`src/rtl/quad_decoder_counter_if.sv`:
```
// Bus bundle for one quadrature decoder/counter: raw encoder pins, control
// strobes and the decoded position outputs.
interface quad_decoder_counter_if #(
  parameter int WIDTH = 16
);
  logic             A;
  logic             B;
  logic             Z;
  logic             enable;
  logic             index_en;
  logic             load;
  logic [WIDTH-1:0] load_value;
  logic             clear_err;
  logic [WIDTH-1:0] count;
  logic             dir;
  logic             step;
  logic             err;

  modport master (
    output A, B, Z, enable, index_en, load, load_value, clear_err,
    input  count, dir, step, err
  );

  modport slave (
    input  A, B, Z, enable, index_en, load, load_value, clear_err,
    output count, dir, step, err
  );
endinterface

```
`src/rtl/quad_decoder_counter.sv`:
```
// Quadrature decoder and signed position counter for one joint encoder.
// Raw A/B/Z pins are synchronised and glitch-filtered, then {A,B} is decoded
// at x1/x2/x4 resolution into a wrapping or saturating position count with
// preload, index zeroing and a sticky illegal-transition flag.
module quad_decoder_counter #(
  parameter int WIDTH       = 16,
  parameter int SYNC_STAGES = 2,
  parameter int FILTER_LEN  = 4,
  parameter int MODE        = 2,
  parameter int SATURATE    = 0
) (
  input logic                  CLK,
  input logic                  RST,
  quad_decoder_counter_if.slave bus
);

  localparam logic [7:0]       FLEN    = 8'(FILTER_LEN);
  localparam logic [2:0]       WARM    = 3'(SYNC_STAGES);
  localparam logic [WIDTH-1:0] CNT_MAX = {1'b0, {(WIDTH-1){1'b1}}};
  localparam logic [WIDTH-1:0] CNT_MIN = {1'b1, {(WIDTH-1){1'b0}}};

  // Channel bit order everywhere: [2]=A, [1]=B, [0]=Z.
  logic [2:0]       sync_q [SYNC_STAGES];
  logic [2:0]       sync_d [SYNC_STAGES];
  logic [2:0]       sync_out;
  logic [2:0]       filt_q, filt_d;
  logic [7:0]       run_q [3];
  logic [7:0]       run_d [3];
  logic [2:0]       warm_q, warm_d;
  logic             primed_q, primed_d;
  logic [1:0]       prev_ab_q, prev_ab_d;
  logic             prev_z_q, prev_z_d;
  logic [WIDTH-1:0] count_q, count_d;
  logic             dir_q, dir_d;
  logic             step_q, step_d;
  logic             err_q, err_d;

  logic [3:0]       trans;
  logic [1:0]       diff;
  logic             x4_up, x4_dn;
  logic             ev_up, ev_dn;
  logic             illegal;
  logic             z_rise;

  assign sync_out = sync_q[SYNC_STAGES-1];

  // Shift the raw pins through the synchroniser chain.
  always_comb begin
    sync_d[0] = {bus.A, bus.B, bus.Z};
    for (int i = 1; i < SYNC_STAGES; i++) begin
      sync_d[i] = sync_q[i-1];
    end
  end

  // Per-channel run-length filter; before priming the filter is seeded
  // straight from the synchroniser so the idle pin state is absorbed.
  always_comb begin
    filt_d = filt_q;
    for (int ch = 0; ch < 3; ch++) begin
      run_d[ch] = run_q[ch];
      if (!primed_q) begin
        filt_d[ch] = sync_out[ch];
        run_d[ch]  = '0;
      end else if (sync_out[ch] == filt_q[ch]) begin
        run_d[ch] = '0;
      end else if (run_q[ch] == FLEN) begin
        filt_d[ch] = sync_out[ch];
        run_d[ch]  = '0;
      end else begin
        run_d[ch] = run_q[ch] + 8'd1;
      end
    end
  end

  // Priming waits until the synchroniser holds real pin samples, then
  // snapshots them as the previous state; afterwards prev tracks the filter.
  always_comb begin
    primed_d  = primed_q;
    warm_d    = warm_q;
    prev_ab_d = filt_q[2:1];
    prev_z_d  = filt_q[0];
    if (!primed_q) begin
      if (warm_q == WARM) begin
        primed_d  = 1'b1;
        prev_ab_d = sync_out[2:1];
        prev_z_d  = sync_out[0];
      end else begin
        warm_d = warm_q + 3'd1;
      end
    end
  end

  // Classify the previous->current {A,B} pair and apply the resolution mode.
  always_comb begin
    trans   = {prev_ab_q, filt_q[2:1]};
    diff    = prev_ab_q ^ filt_q[2:1];
    x4_up   = (trans == 4'b0001) || (trans == 4'b0111) ||
              (trans == 4'b1110) || (trans == 4'b1000);
    x4_dn   = (trans == 4'b0100) || (trans == 4'b1101) ||
              (trans == 4'b1011) || (trans == 4'b0010);
    illegal = primed_q && (diff == 2'b11);
    z_rise  = primed_q && filt_q[0] && !prev_z_q;
    if (MODE == 0) begin
      ev_up = primed_q && (trans == 4'b0111);
      ev_dn = primed_q && (trans == 4'b0010);
    end else if (MODE == 1) begin
      ev_up = primed_q && x4_up && diff[1];
      ev_dn = primed_q && x4_dn && diff[1];
    end else begin
      ev_up = primed_q && x4_up;
      ev_dn = primed_q && x4_dn;
    end
  end

  // Position update: load beats index zeroing, which beats a decode event.
  always_comb begin
    count_d = count_q;
    dir_d   = dir_q;
    step_d  = 1'b0;
    if (bus.load) begin
      count_d = bus.load_value;
    end else if (bus.index_en && z_rise) begin
      count_d = '0;
    end else if (bus.enable && (ev_up || ev_dn)) begin
      step_d = 1'b1;
      dir_d  = ev_up;
      if (ev_up) begin
        if ((SATURATE != 0) && (count_q == CNT_MAX)) count_d = count_q;
        else count_d = count_q + WIDTH'(1);
      end else begin
        if ((SATURATE != 0) && (count_q == CNT_MIN)) count_d = count_q;
        else count_d = count_q - WIDTH'(1);
      end
    end
    err_d = illegal ? 1'b1 : (bus.clear_err ? 1'b0 : err_q);
  end

  // All state registers, cleared asynchronously.
  always_ff @(posedge CLK or posedge RST) begin
    if (RST) begin
      for (int i = 0; i < SYNC_STAGES; i++) sync_q[i] <= '0;
      for (int ch = 0; ch < 3; ch++) run_q[ch] <= '0;
      filt_q    <= '0;
      warm_q    <= '0;
      primed_q  <= 1'b0;
      prev_ab_q <= '0;
      prev_z_q  <= 1'b0;
      count_q   <= '0;
      dir_q     <= 1'b0;
      step_q    <= 1'b0;
      err_q     <= 1'b0;
    end else begin
      for (int i = 0; i < SYNC_STAGES; i++) sync_q[i] <= sync_d[i];
      for (int ch = 0; ch < 3; ch++) run_q[ch] <= run_d[ch];
      filt_q    <= filt_d;
      warm_q    <= warm_d;
      primed_q  <= primed_d;
      prev_ab_q <= prev_ab_d;
      prev_z_q  <= prev_z_d;
      count_q   <= count_d;
      dir_q     <= dir_d;
      step_q    <= step_d;
      err_q     <= err_d;
    end
  end

  assign bus.count = count_q;
  assign bus.dir   = dir_q;
  assign bus.step  = step_q;
  assign bus.err   = err_q;

endmodule

```
`src/flat_wrapper.sv`:
```
// flat-port wrapper written by rule: the top's interface ports become plain ports
module quad_decoder_counter_flat 
#(
  parameter int WIDTH       = 16,
  parameter int SYNC_STAGES = 2,
  parameter int FILTER_LEN  = 4,
  parameter int MODE        = 2,
  parameter int SATURATE    = 0
)
  (CLK, RST, bus_A, bus_B, bus_Z, bus_enable, bus_index_en, bus_load, bus_load_value, bus_clear_err, bus_count, bus_dir, bus_step, bus_err);
  quad_decoder_counter_if #(.WIDTH(WIDTH)) bus_i ();
  input logic CLK;
  input logic RST;
  input wire logic [$bits(bus_i.A)-1:0] bus_A;
  input wire logic [$bits(bus_i.B)-1:0] bus_B;
  input wire logic [$bits(bus_i.Z)-1:0] bus_Z;
  input wire logic [$bits(bus_i.enable)-1:0] bus_enable;
  input wire logic [$bits(bus_i.index_en)-1:0] bus_index_en;
  input wire logic [$bits(bus_i.load)-1:0] bus_load;
  input wire logic [$bits(bus_i.load_value)-1:0] bus_load_value;
  input wire logic [$bits(bus_i.clear_err)-1:0] bus_clear_err;
  output wire logic [$bits(bus_i.count)-1:0] bus_count;
  output wire logic [$bits(bus_i.dir)-1:0] bus_dir;
  output wire logic [$bits(bus_i.step)-1:0] bus_step;
  output wire logic [$bits(bus_i.err)-1:0] bus_err;
  assign bus_i.A = bus_A;
  assign bus_i.B = bus_B;
  assign bus_i.Z = bus_Z;
  assign bus_i.enable = bus_enable;
  assign bus_i.index_en = bus_index_en;
  assign bus_i.load = bus_load;
  assign bus_i.load_value = bus_load_value;
  assign bus_i.clear_err = bus_clear_err;
  assign bus_count = bus_i.count;
  assign bus_dir = bus_i.dir;
  assign bus_step = bus_i.step;
  assign bus_err = bus_i.err;
  quad_decoder_counter #(.WIDTH(WIDTH), .SYNC_STAGES(SYNC_STAGES), .FILTER_LEN(FILTER_LEN), .MODE(MODE), .SATURATE(SATURATE)) u_core (.CLK(CLK), .RST(RST), .bus(bus_i));
endmodule
```
`config.mk`:
```
export PLATFORM = ihp-sg13g2
export DESIGN_NAME = quad_decoder_counter_flat
export DESIGN_NICKNAME = d
export VERILOG_FILES = /design/src/rtl/quad_decoder_counter_if.sv /design/src/rtl/quad_decoder_counter.sv /design/src/flat_wrapper.sv
export SDC_FILE = /design/constraint.sdc
export NUM_CORES = 1
export LEC_CHECK = 0
export ABC_AREA = 1
export BUFFER_PORTS_ARGS = -buffer_cell sg13g2_buf_4
export CAP_MARGIN = 20
export CORE_AREA = 18 18 147 150
export DETAILED_ROUTE_END_ITERATION = 8
export DIE_AREA = 0 0 165 168
export SLEW_MARGIN = 0
export SYNTH_ARGS = -nofsm -noshare
export SYNTH_HDL_FRONTEND = slang
export SYNTH_SLANG_ARGS = --single-unit
```
`constraint.sdc`:
```
create_clock -name CLK -period 1.6 [get_ports CLK]
set_input_delay 0.32 -clock CLK [delete_from_list [all_inputs] [get_ports CLK]]
set_output_delay 0.32 -clock CLK [all_outputs]
set_load 0.005 [all_outputs]
```
Word level (Yosys, flattened, before mapping)
Cells that the tools add are included.

storage, ports and cells
  register bits after elaboration = 59

operators by class
  muxes and demuxes = 33
  reductions and logical operators = 22
  bitwise gates (word level) = 5
  $add $sub $neg = 6
  equality and inequality tests = 22

operators by type and width
  kind                                                                   number
  8-bit 2-to-1 mux                                                       9
  16-bit 2-to-1 mux                                                      4
  8-bit by 1-bit adder with 8-bit output (second input constant)         3
  8-bit by 3-bit == test with 1-bit output (second input constant)       3
  1-bit 2-to-1 mux                                                       18
  16-bit by 1-bit adder with 16-bit output (second input constant)       1
  4-bit == test (second input constant)                                  4
  16-bit by 1-bit subtractor with 16-bit output (second input constant)  1
  2-bit inequality test (second input constant)                          6
  4-bit by 3-bit == test with 1-bit output (second input constant)       2
  2-bit AND reduction                                                    4
  1-bit logical AND                                                      7
  1-bit logical OR                                                       7
  4-bit by 1-bit == test with 1-bit output (second input constant)       1
  4-bit by 2-bit == test with 1-bit output (second input constant)       1
  2-bit 2-to-1 mux                                                       2
  1-bit NOT                                                              4
  3-bit by 1-bit adder with 3-bit output (second input constant)         1
  1-bit == test                                                          3
  3-bit by 2-bit == test with 1-bit output (second input constant)       1
  3-bit AND reduction                                                    1
  3-bit nonzero test                                                     1
  2-bit == test (second input constant)                                  1
  2-bit nonzero test                                                     1
  2 further kinds                                                        2

Longest topological paths before layout
Gate-level depths: netlist of run 1.

  word-level depth = 10
  depth in mapped cells = 21
  gate-level depth less buffers = 21

Worst setup path after synthesis of run 1
OpenSTA, ideal clock, no wires.

  path kind = flip-flop to flip-flop
  start point = register u_core.filt_q[1]
  end point = register u_core.count_q[14], in the netlist u_core.bus.count[14]
  clock period less this slack = 1,686 ps
  arrival = 1,564 ps
  stages on the path, launching flop included = 20
  slack = -86 ps
  path through = dfrbpq_1 xnor2_1 nor2_2 nor2_1 a21oi_2 nand2_1 nand3_1 nand2_2 nand3_1 nand2_2 nand3_1 nand2_2 nand2_1 nand2_2 nand3_1 nand2_2 nand3_1 nand3_1 nand3_1 a21oi_1

on the way
  longest elaborated chain between the ends = 9

ends and longest elaborated chain
  element                                                                                                      line                         RTL
  start: declaration                                                                                           quad_decoder_counter.sv:26   logic [2:0] filt_q, filt_d;
  start signal: assignment                                                                                     quad_decoder_counter.sv:155  filt_q <= filt_d;
  4-bit by 1-bit == test with 1-bit output / 4-bit by 3-bit == test with 1-bit output (equally long branches)  quad_decoder_counter.sv:97   x4_up = (trans == 4'b0001) || (trans == 4'b0111) ||
  1-bit logical OR (2 in a row)                                                                                quad_decoder_counter.sv:97
  1-bit logical OR                                                                                             quad_decoder_counter.sv:98   (trans == 4'b1110) || (trans == 4'b1000);
  1-bit logical AND                                                                                            quad_decoder_counter.sv:110  ev_up = primed_q && x4_up;
  16-bit 2-to-1 mux                                                                                            quad_decoder_counter.sv:127  if (ev_up) begin
  16-bit 2-to-1 mux                                                                                            quad_decoder_counter.sv:124  end else if (bus.enable && (ev_up || ev_dn)) begin
  16-bit 2-to-1 mux                                                                                            quad_decoder_counter.sv:122  end else if (bus.index_en && z_rise) begin
  16-bit 2-to-1 mux                                                                                            quad_decoder_counter.sv:120  if (bus.load) begin
  end signal: assignment                                                                                       quad_decoder_counter.sv:160  count_q <= count_d;
  end: declaration                                                                                             quad_decoder_counter.sv:33   logic [WIDTH-1:0] count_q, count_d;

Parallel ways exist; a longest one is shown, timed or not. The select of a mux whose other input is x is not followed.
A chain may end at the register's enable or synchronous reset.

Final worst setup path of run 1
  start point = register u_core.filt_q[2]
  end point = register u_core.count_q[5], in the netlist u_core.bus.count[5]

The elaborated chain is that of the path after synthesis.

==> results of run 1 <==
-- layout make-up --
cell class | instances | area (sq um) | area share, %
Sequential cell | 59 | 2890 | 39.6
Inverter | 55 | 301 | 4.12
Clock inverter | 5 | 27.2 | 0.372
Multi-Input combinational cell | 267 | 2480 | 33.9
Timing Repair Buffer | 122 | 1210 | 16.6
Clock buffer | 17 | 392 | 5.36
-- logic make-up (layout without fill, tap and decap cells) --
| family | count (synthesis) | in the layout |
|---|---|---|
| mux | 6 | 6 |
| simple gates | 183 | 183 |
| buf+inv | 63 | 199 |
| xor+xnor | 14 | 14 |
| flops | 59 | 59 |
| compound gates | 64 | 64 |
-- what timing repair did --
| item | CTS | global route |
|---|---|---|
| setup endpoints to repair | 6 | 11 |
| setup buffers | 9 | 1 |
| pin swaps | 8 | 9 |
| resized for setup | 2 | 20 |
-- routing by layer --
metal	GRT usage, %	share of wire (%)
Metal2	13.0	53
Metal3	8.70	45
Metal4	0	2.4
Metal5	0	0
-- worst max path at each step --
stage | from | end | cells after the start
floorplan | u_core.filt_q[2]$_DFFE_PP0P_ | u_core.bus.count[15]$_DFFE_PP0P_ | 17
global placement | u_core.prev_ab_q[1]$_DFF_PP0_ | u_core.bus.count[15]$_DFFE_PP0P_ | 17
detailed placement | u_core.filt_q[2]$_DFFE_PP0P_ | u_core.bus.count[15]$_DFFE_PP0P_ | 17
CTS | u_core.prev_ab_q[0]$_DFF_PP0_ | u_core.bus.count[5]$_DFFE_PP0P_ | 19
global route | u_core.filt_q[2]$_DFFE_PP0P_ | u_core.bus.count[15]$_DFFE_PP0P_ | 17
finish | u_core.filt_q[2]$_DFFE_PP0P_ | u_core.bus.count[5]$_DFFE_PP0P_ | 19
-- cell usage after synthesis, drive strengths merged (3+ instances only) --
| cell | count |
|---|---|
| nor2 | 82 |
| dfrbpq | 59 |
| inv | 55 |
| nand2 | 38 |
| a21oi | 34 |
| nor3 | 24 |
| nand3 | 18 |
| o21ai | 17 |
| a22oi | 13 |
| xnor2 | 9 |
| buf | 8 |
| mux2 | 6 |
| nor2b | 6 |
| nor4 | 5 |
| xor2 | 5 |
| and2 | 3 |
| nand3b | 3 |
| nand4 | 3 |
-- through the flow --
step / hold slack [ns] / setup TNS (ns) / instance area [sq um] / setup slack, ns / cells
after floorplan: 0.184 / -0.247 / 5670 / -0.0832 / 389
after global placement: 0.184 / -0.244 / 6750 / -0.0851 / 493
after detailed placement: 0.184 / -0.488 / 6750 / -0.135 / 493
after CTS: 0.0622 / -0.881 / 7240 / -0.162 / 524
after global routing: 0.0455 / -1.87 / 7310 / -0.335 / 525
final: 0.0799 / -0.567 / 7310 / -0.154 / 525
-- critical path: cells and delay by family (launching register included) --
| family | cells | cell delay (ns) |
|---|---|---|
| buffers and inverters | 10 | 0.72 |
| AND/OR/NAND/NOR | 5 | 0.41 |
| AO/OA/AOI/OAI | 3 | 0.20 |
| flip-flops | 1 | 0.19 |
| XOR/XNOR | 1 | 0.10 |
-- flip-flops by register name, indices dropped and copies added, names as in the netlist, 2 cells and up --
register,flops
u_core.bus.count,16
u_core.filt_q,3
u_core.prev_ab_q,2
u_core.run_q,24
u_core.sync_d,3
u_core.sync_out,3
u_core.warm_q,3
-- layout by cell type, fill, tap and decap left out, types with 3 or more instances in the layout --
cell type / netlist / layout
nand2_1: 32 / 28
nand3_1: 18 / 18
mux2_1: 6 / 6
and2_1: 3 / 3
a22oi_1: 13 / 13
a21oi_1: 33 / 32
buf_1: 7 / 73
xor2_1: 5 / 5
nor4_1: 5 / 5
nand3b_1: 3 / 3
nand2_2: 6 / 10
nor2b_1: 6 / 6
inv_1: 55 / 59
nor2_1: 79 / 69
xnor2_1: 9 / 9
nor3_1: 24 / 24
buf_8: 0 / 16
nand4_1: 3 / 3
nor2_2: 3 / 13
buf_4: 0 / 45
buf_2: 1 / 5
o21ai_1: 17 / 17
dfrbpq_1: 59 / 57
==> reports/results.ini, run 1 <==
[hold_path]
hold_path_startpoint=bus_A
hold_path_depth=1
hold_path.class=in2reg
min_to=u_core.sync_d[2]$_DFF_PP0_

[logic_synthesis]
synth_area_sq_um=5670
synthTopCellsByArea=dfrbpq_1 51%, nor2_1 10%, a21oi_1 5.3%
netlist_instances=389
yosys.area.top_type=dfrbpq_1
syn-num-nets=414
synth-compound-area-share_pct=10.7
synth_top_area_share_pct=51.0
ys_seq_area_share_pct=51.0
ys_ff_latch=59
syn_area_per_cell_sq_um=14.6
ys_dominant_reg_cell=dfrbpq_1
synth_cell_types=23
synth.area.mux_share_pct=1.92
synth_comb_area_leader=simple AND/OR/NAND/NOR gates
synth-simple-area-share_pct=26.5
synth_xor_area_share_pct=3.58
ys_warn_count=1

[sta]
drv_fanout=1
finalMaxSlewViolations=0
tightest_slew_ns=0.232
setup_viol=6
rsz0062_at_grt=yes
min_period_ns=1.75
slew-limit-headroom_pct=90.8
skew_ns=0.00799
period_share_pct=110
fin_ws_ns=-0.154
hold_viol_final=0
max_freq_ghz=0.570

[layout]
fin_util_pct=44.2
drive_gt1_share_pct=17.9
fill_cells=995
nets=547
antenna_cells=0
syn2layout_area_growth_pct=28.8

[global_route]
grt_max_degree=17
grt_pass1_wl_um=17100
grt_pass1_vias=2940
grt_use_total_pct=5.34
gr-total-overflow=0
antenna_found_initial=0

[detailed_routing]
wl_um=10500
vias=2883
first_pass_iters=4
wl_metal4_um=255
drt-vias-per-instance=5.49
final_antenna_net_count=0
wl_metal3_um=4740
drt_iter0_drc=110
routedWlPerCell_um=20.1
post-route-drc-count=0
drt-metal2-wl_um=5550

[setup_path]
rr_endpoint=u_core.bus.count[5]$_DFFE_PP0P_
timing.rr.start=u_core.filt_q[2]$_DFFE_PP0P_
start_kind=flip-flop
critPathRequiredTime_ns=1.80
critPathMaxStageDelay_ns=0.19
worstSetupPathType=reg2reg
crit_chain=xnor2_1 -> nand2_1 -> nor2_2 -> buf_1 -> nor2_2 -> buf_2 -> nor2_2 -> nand2_2 -> buf_1 -> buf_1 -> buf_1 -> buf_1 -> buf_1 -> buf_1 -> buf_1 -> buf_1 -> a21oi_1 -> o21ai_1 -> a22oi_1
end_kind=flip-flop
cp_slowest_cell=dfrbpq_2
rrSetupSlack_ns=-0.15
cpMostUsedCell=buf_1
cp.arrival_ns=1.95
reg2regPathDepth=19
crit_path_max_fanout=7

[clock_tree]
cts_tree=done
insertion_delay_ns=0.33
numCtsBuffers=17
cts_root_buf=buf_4
clockBufferDepth=2
clock_sinks=59
htreeDepth=4
postCtsHoldBufs=0
path_clk_slew_ns=0.03

[placement]
numPortBuffers=43
gp_congestion=0.465
dp_hpwl_um=8190

[floorplanning]
die-area_sq_um=27700
die-width_um=165
die_y_um=168
rows=34
coreArea_sq_um=16500
ios=44
start_util_pct=34.3
nWellTaps=0

[run]
max_cap_viol_count=0

[outcome]
violations=max-fanout violations, negative setup slack
status=finished, violations left

Power of run 1 is not shown: default switching activity piles up to over one toggle a cycle in this logic, so the estimate is an artifact.
==> inputs of run 2 (changes only) <==
ABC_AREA = unset   (was 1)
CORE_AREA = 18 18 148 151   (was 18 18 147 150)
DIE_AREA = 0 0 166 169   (was 0 0 165 168)
==> run 2 against run 1 <==
  * Critical path type unchanged
  * Synthesized cell count shrank 9.8%
  * Flip-flop and latch count is the same
  * Worst setup slack gained 0.38 ns
  * Worst hold slack lost 0.0077 ns
  * Global-route usage is essentially flat
  * Sequential share of layout area grew 2.1 points
  * Non-clock buffer count shrank 51
  * Clock skew shrank 0.0027 ns
  * The run ends with max-fanout violations unresolved
  * Final area shrank 5.3%
  * Synthesized area grew 1.7%
  * Maximum frequency grew 28%
  * Highest routed layer unchanged
  * Largest cell class unchanged
  * Register-to-register slack gained 0.38 ns
==> reports/results.ini, run 2 <==
[outcome]
status=finished, violations left  ; unchanged
violations=max-fanout violations  ; was max-fanout violations, negative setup slack

[global_route]
grt_use_total_pct=5.33  ; was 5.34%
antenna_found_initial=0  ; unchanged
gr-total-overflow=0  ; unchanged
grt_pass1_vias=2702  ; was 2,940
grt_max_degree=17  ; unchanged
grt_pass1_wl_um=17000  ; was 17,100 um

[floorplanning]
die-width_um=166  ; was 165 um
die-area_sq_um=28100  ; was 27,700 sq um
start_util_pct=34.6  ; was 34.3%
ios=44  ; unchanged
nWellTaps=0  ; unchanged
rows=34  ; unchanged
coreArea_sq_um=16700  ; was 16,500 sq um
die_y_um=169  ; was 168 um

[logic_synthesis]
syn-num-nets=376  ; was 414
netlist_instances=351  ; was 389
synth_top_cells_by_count=59 x dfrbpq_1, 47 x nand2_1, 42 x nor2_1, 19 x nand3_1, 18 x xnor2_1  ; was 79 x nor2_1, 59 x dfrbpq_1, 55 x inv_1, 33 x a21oi_1, 32 x nand2_1
synth.area.mux_share_pct=4.75  ; was 1.92%
ys_ff_latch=59  ; unchanged
syn_area_per_cell_sq_um=16.4  ; was 14.6 sq um
synth_top_area_share_pct=50.1  ; was 51.0%
yosysMostFrequentCell=dfrbpq_1  ; was nor2_1
yosys.area.top_type=dfrbpq_1  ; unchanged
synth_cell_types=28  ; was 23
ys_seq_area_share_pct=50.1  ; was 51.0%
synth_area_sq_um=5770  ; was 5670 sq um
synth_xor_area_share_pct=8.05  ; was 3.58%
ys_dominant_reg_cell=dfrbpq_1  ; unchanged
synth_comb_area_leader=simple AND/OR/NAND/NOR gates  ; unchanged
synthTopCellsByArea=dfrbpq_1 50%, nand2_1 5.9%, nor2_1 5.3%  ; was dfrbpq_1 51%, nor2_1 10%, a21oi_1 5.3%
ys_warn_count=1  ; unchanged
synth-compound-area-share_pct=8.96  ; was 10.7%
synth-simple-area-share_pct=24.9  ; was 26.5%

[detailed_routing]
wl_um=10300  ; was 10,500 um
first_pass_iters=4  ; unchanged
drt-vias-per-instance=6.14  ; was 5.49
vias=2660  ; was 2,883
routedWlPerCell_um=23.7  ; was 20.1 um
final_antenna_net_count=0  ; unchanged
post-route-drc-count=0  ; unchanged
drt_iter0_drc=207  ; was 110

[setup_path]
start_kind=flip-flop  ; unchanged
end_kind=flip-flop  ; unchanged
critPathRequiredTime_ns=1.79  ; was 1.80 ns
cp.arrival_ns=1.56  ; was 1.95 ns
worstSetupPathType=reg2reg  ; unchanged
crit_path_max_fanout=5  ; was 7

[layout]
antenna_cells=0  ; unchanged
fill_cells=1028  ; was 995
final_common_cell=dfrbpq_1  ; was buf_1
stdcell_count=433  ; was 525
syn2layout_area_growth_pct=20.0  ; was 28.8%
final_cell_mix=59 x dfrbpq_1, 47 x nand2_1, 44 x buf_4, 42 x nor2_1, 24 x buf_1  ; was 73 x buf_1, 69 x nor2_1, 59 x inv_1, 57 x dfrbpq_1, 45 x buf_4
top_register=u_core.run_q  ; unchanged
nets=455  ; was 547
design_area_sq_um=6920  ; was 7310 sq um
drive_gt1_share_pct=15.0  ; was 17.9%
largest_reg_flops=24  ; unchanged

[sta]
tightest_slew_ns=0.281  ; was 0.232 ns
finalMaxSlewViolations=0  ; unchanged
slew-limit-headroom_pct=88.8  ; was 90.8%
drv_fanout=1  ; unchanged
max_freq_ghz=0.730  ; was 0.570 GHz
min_period_ns=1.37  ; was 1.75 ns
period_share_pct=85.7  ; was 110%
skew_ns=0.00530  ; was 0.00799 ns
rsz0062_at_grt=no  ; was yes
setup_viol=0  ; was 6
setup_tns_ns=0  ; was -0.567 ns
hold_viol_final=0  ; unchanged
fin_ws_ns=0.229  ; was -0.154 ns

[power]
irDropWorstVdd_uv=16000
p_total_mw=5.68
power.density_nw_per_um2=821
leakage_nw=647

[clock_tree]
insertion_delay_ns=0.33  ; about the same
post_cts_resized=0  ; was 2
path_clk_slew_ns=0.03  ; about the same
clockBufferDepth=2  ; unchanged
numCtsBuffers=17  ; unchanged
postCtsHoldBufs=0  ; unchanged
htreeDepth=4  ; unchanged
clock_sinks=59  ; unchanged
cts_root_buf=buf_4  ; unchanged
postCtsSetupBuffers=0  ; was 9
cts_tree=done  ; unchanged

[placement]
numPortBuffers=43  ; unchanged
dp_hpwl_um=7900  ; was 8190 um
pre_cts_ws_ns=0.229  ; was -0.135 ns
gp_congestion=0.492  ; was 0.465
placed_cells=411  ; was 493
dpl_cell_area_sq_um=6500  ; was 6750 sq um

[run]
max_cap_viol_count=0  ; unchanged

[hold_path]
hold_path.class=in2reg  ; unchanged

-- run 2: cell types whose count changed after synthesis, sizes merged, moves of 16 or more --
| cell | change |
|---|---|
| nor2 | -40 |
| a21oi | -21 |
| nor3 | -16 |
| inv | -39 |
-- run 2: power by group --
group | switching, mW | internal (mW)
Clock | 0.429 | 0.761
Combinational | 0.864 | 0.832
Sequential | 0.290 | 2.50
Total | 1.58 | 4.10
-- run 2: final cells by class --
| type | instances | area [sq um] | area share, % |
|---|---|---|---|
| multi-input combinational | 265 | 2690 | 38.9 |
| clock inverter | 5 | 27.2 | 0.393 |
| inverter | 16 | 87.1 | 1.26 |
| timing repair buffer | 71 | 835 | 12.1 |
| sequential | 59 | 2890 | 41.8 |
| clock buffer | 17 | 392 | 5.66 |
-- run 2: cell families after synthesis --
group                  count (synthesis)
AND/OR/NAND/NOR                      168
flip-flops                            59
AO/OA/AOI/OAI                         50
XOR/XNOR                              32
buffers and inverters                 27
multiplexers                          15
-- run 2: worst max-delay path, cell delays in order, from the launching register on --
cell and delay [ns]:
dfrbpq_1 0.24, xor2_1 0.18, and4_1 0.26, nand3_1 0.16, o21ai_1 0.09, mux2_1 0.19, a221oi_1 0.12
-- run 2: metrics by stage --
stage | utilization, % | hold WS, ns
after floorplan | - | 0.184
after global placement | 39.0 | 0.184
after detailed placement | 39.0 | 0.184
after CTS | 41.6 | 0.0623
after global routing | 41.6 | 0.0298
final | 41.6 | 0.0722
-- run 2: routing by layer --
layer   vias up  global-route usage, %  wire length, um
Metal1     1415                      -                -
Metal2     1196                   13.2             5320
Metal3       49                   8.65             4670
Metal4        0                 0.0986              283
Metal5        -                      0                0
-- run 2: path summary, 6_finish.rpt --
kind | startpoint | slack [ns] | cells after the start | endpoint
max in group asynchronous | RST | 0.87 | 4 | u_core.bus.err$_DFFE_PP0P_
hold reg to reg | u_core.sync_d[2]$_DFF_PP0_ | 0.19 | 0 | u_core.sync_out[2]$_DFF_PP0_
hold / removal | bus_Z | 0.07 | 1 | u_core.sync_d[0]$_DFF_PP0_
min in group asynchronous | RST | 0.42 | 3 | u_core.bus.step$_DFF_PP0_
setup reg to reg | u_core.filt_q[1]$_DFFE_PP0P_ | 0.23 | 6 | u_core.bus.count[12]$_DFFE_PP0P_
setup / recovery | u_core.filt_q[1]$_DFFE_PP0P_ | 0.23 | 6 | u_core.bus.count[12]$_DFFE_PP0P_
No activity file was read; power rests on OpenSTA's default activity.
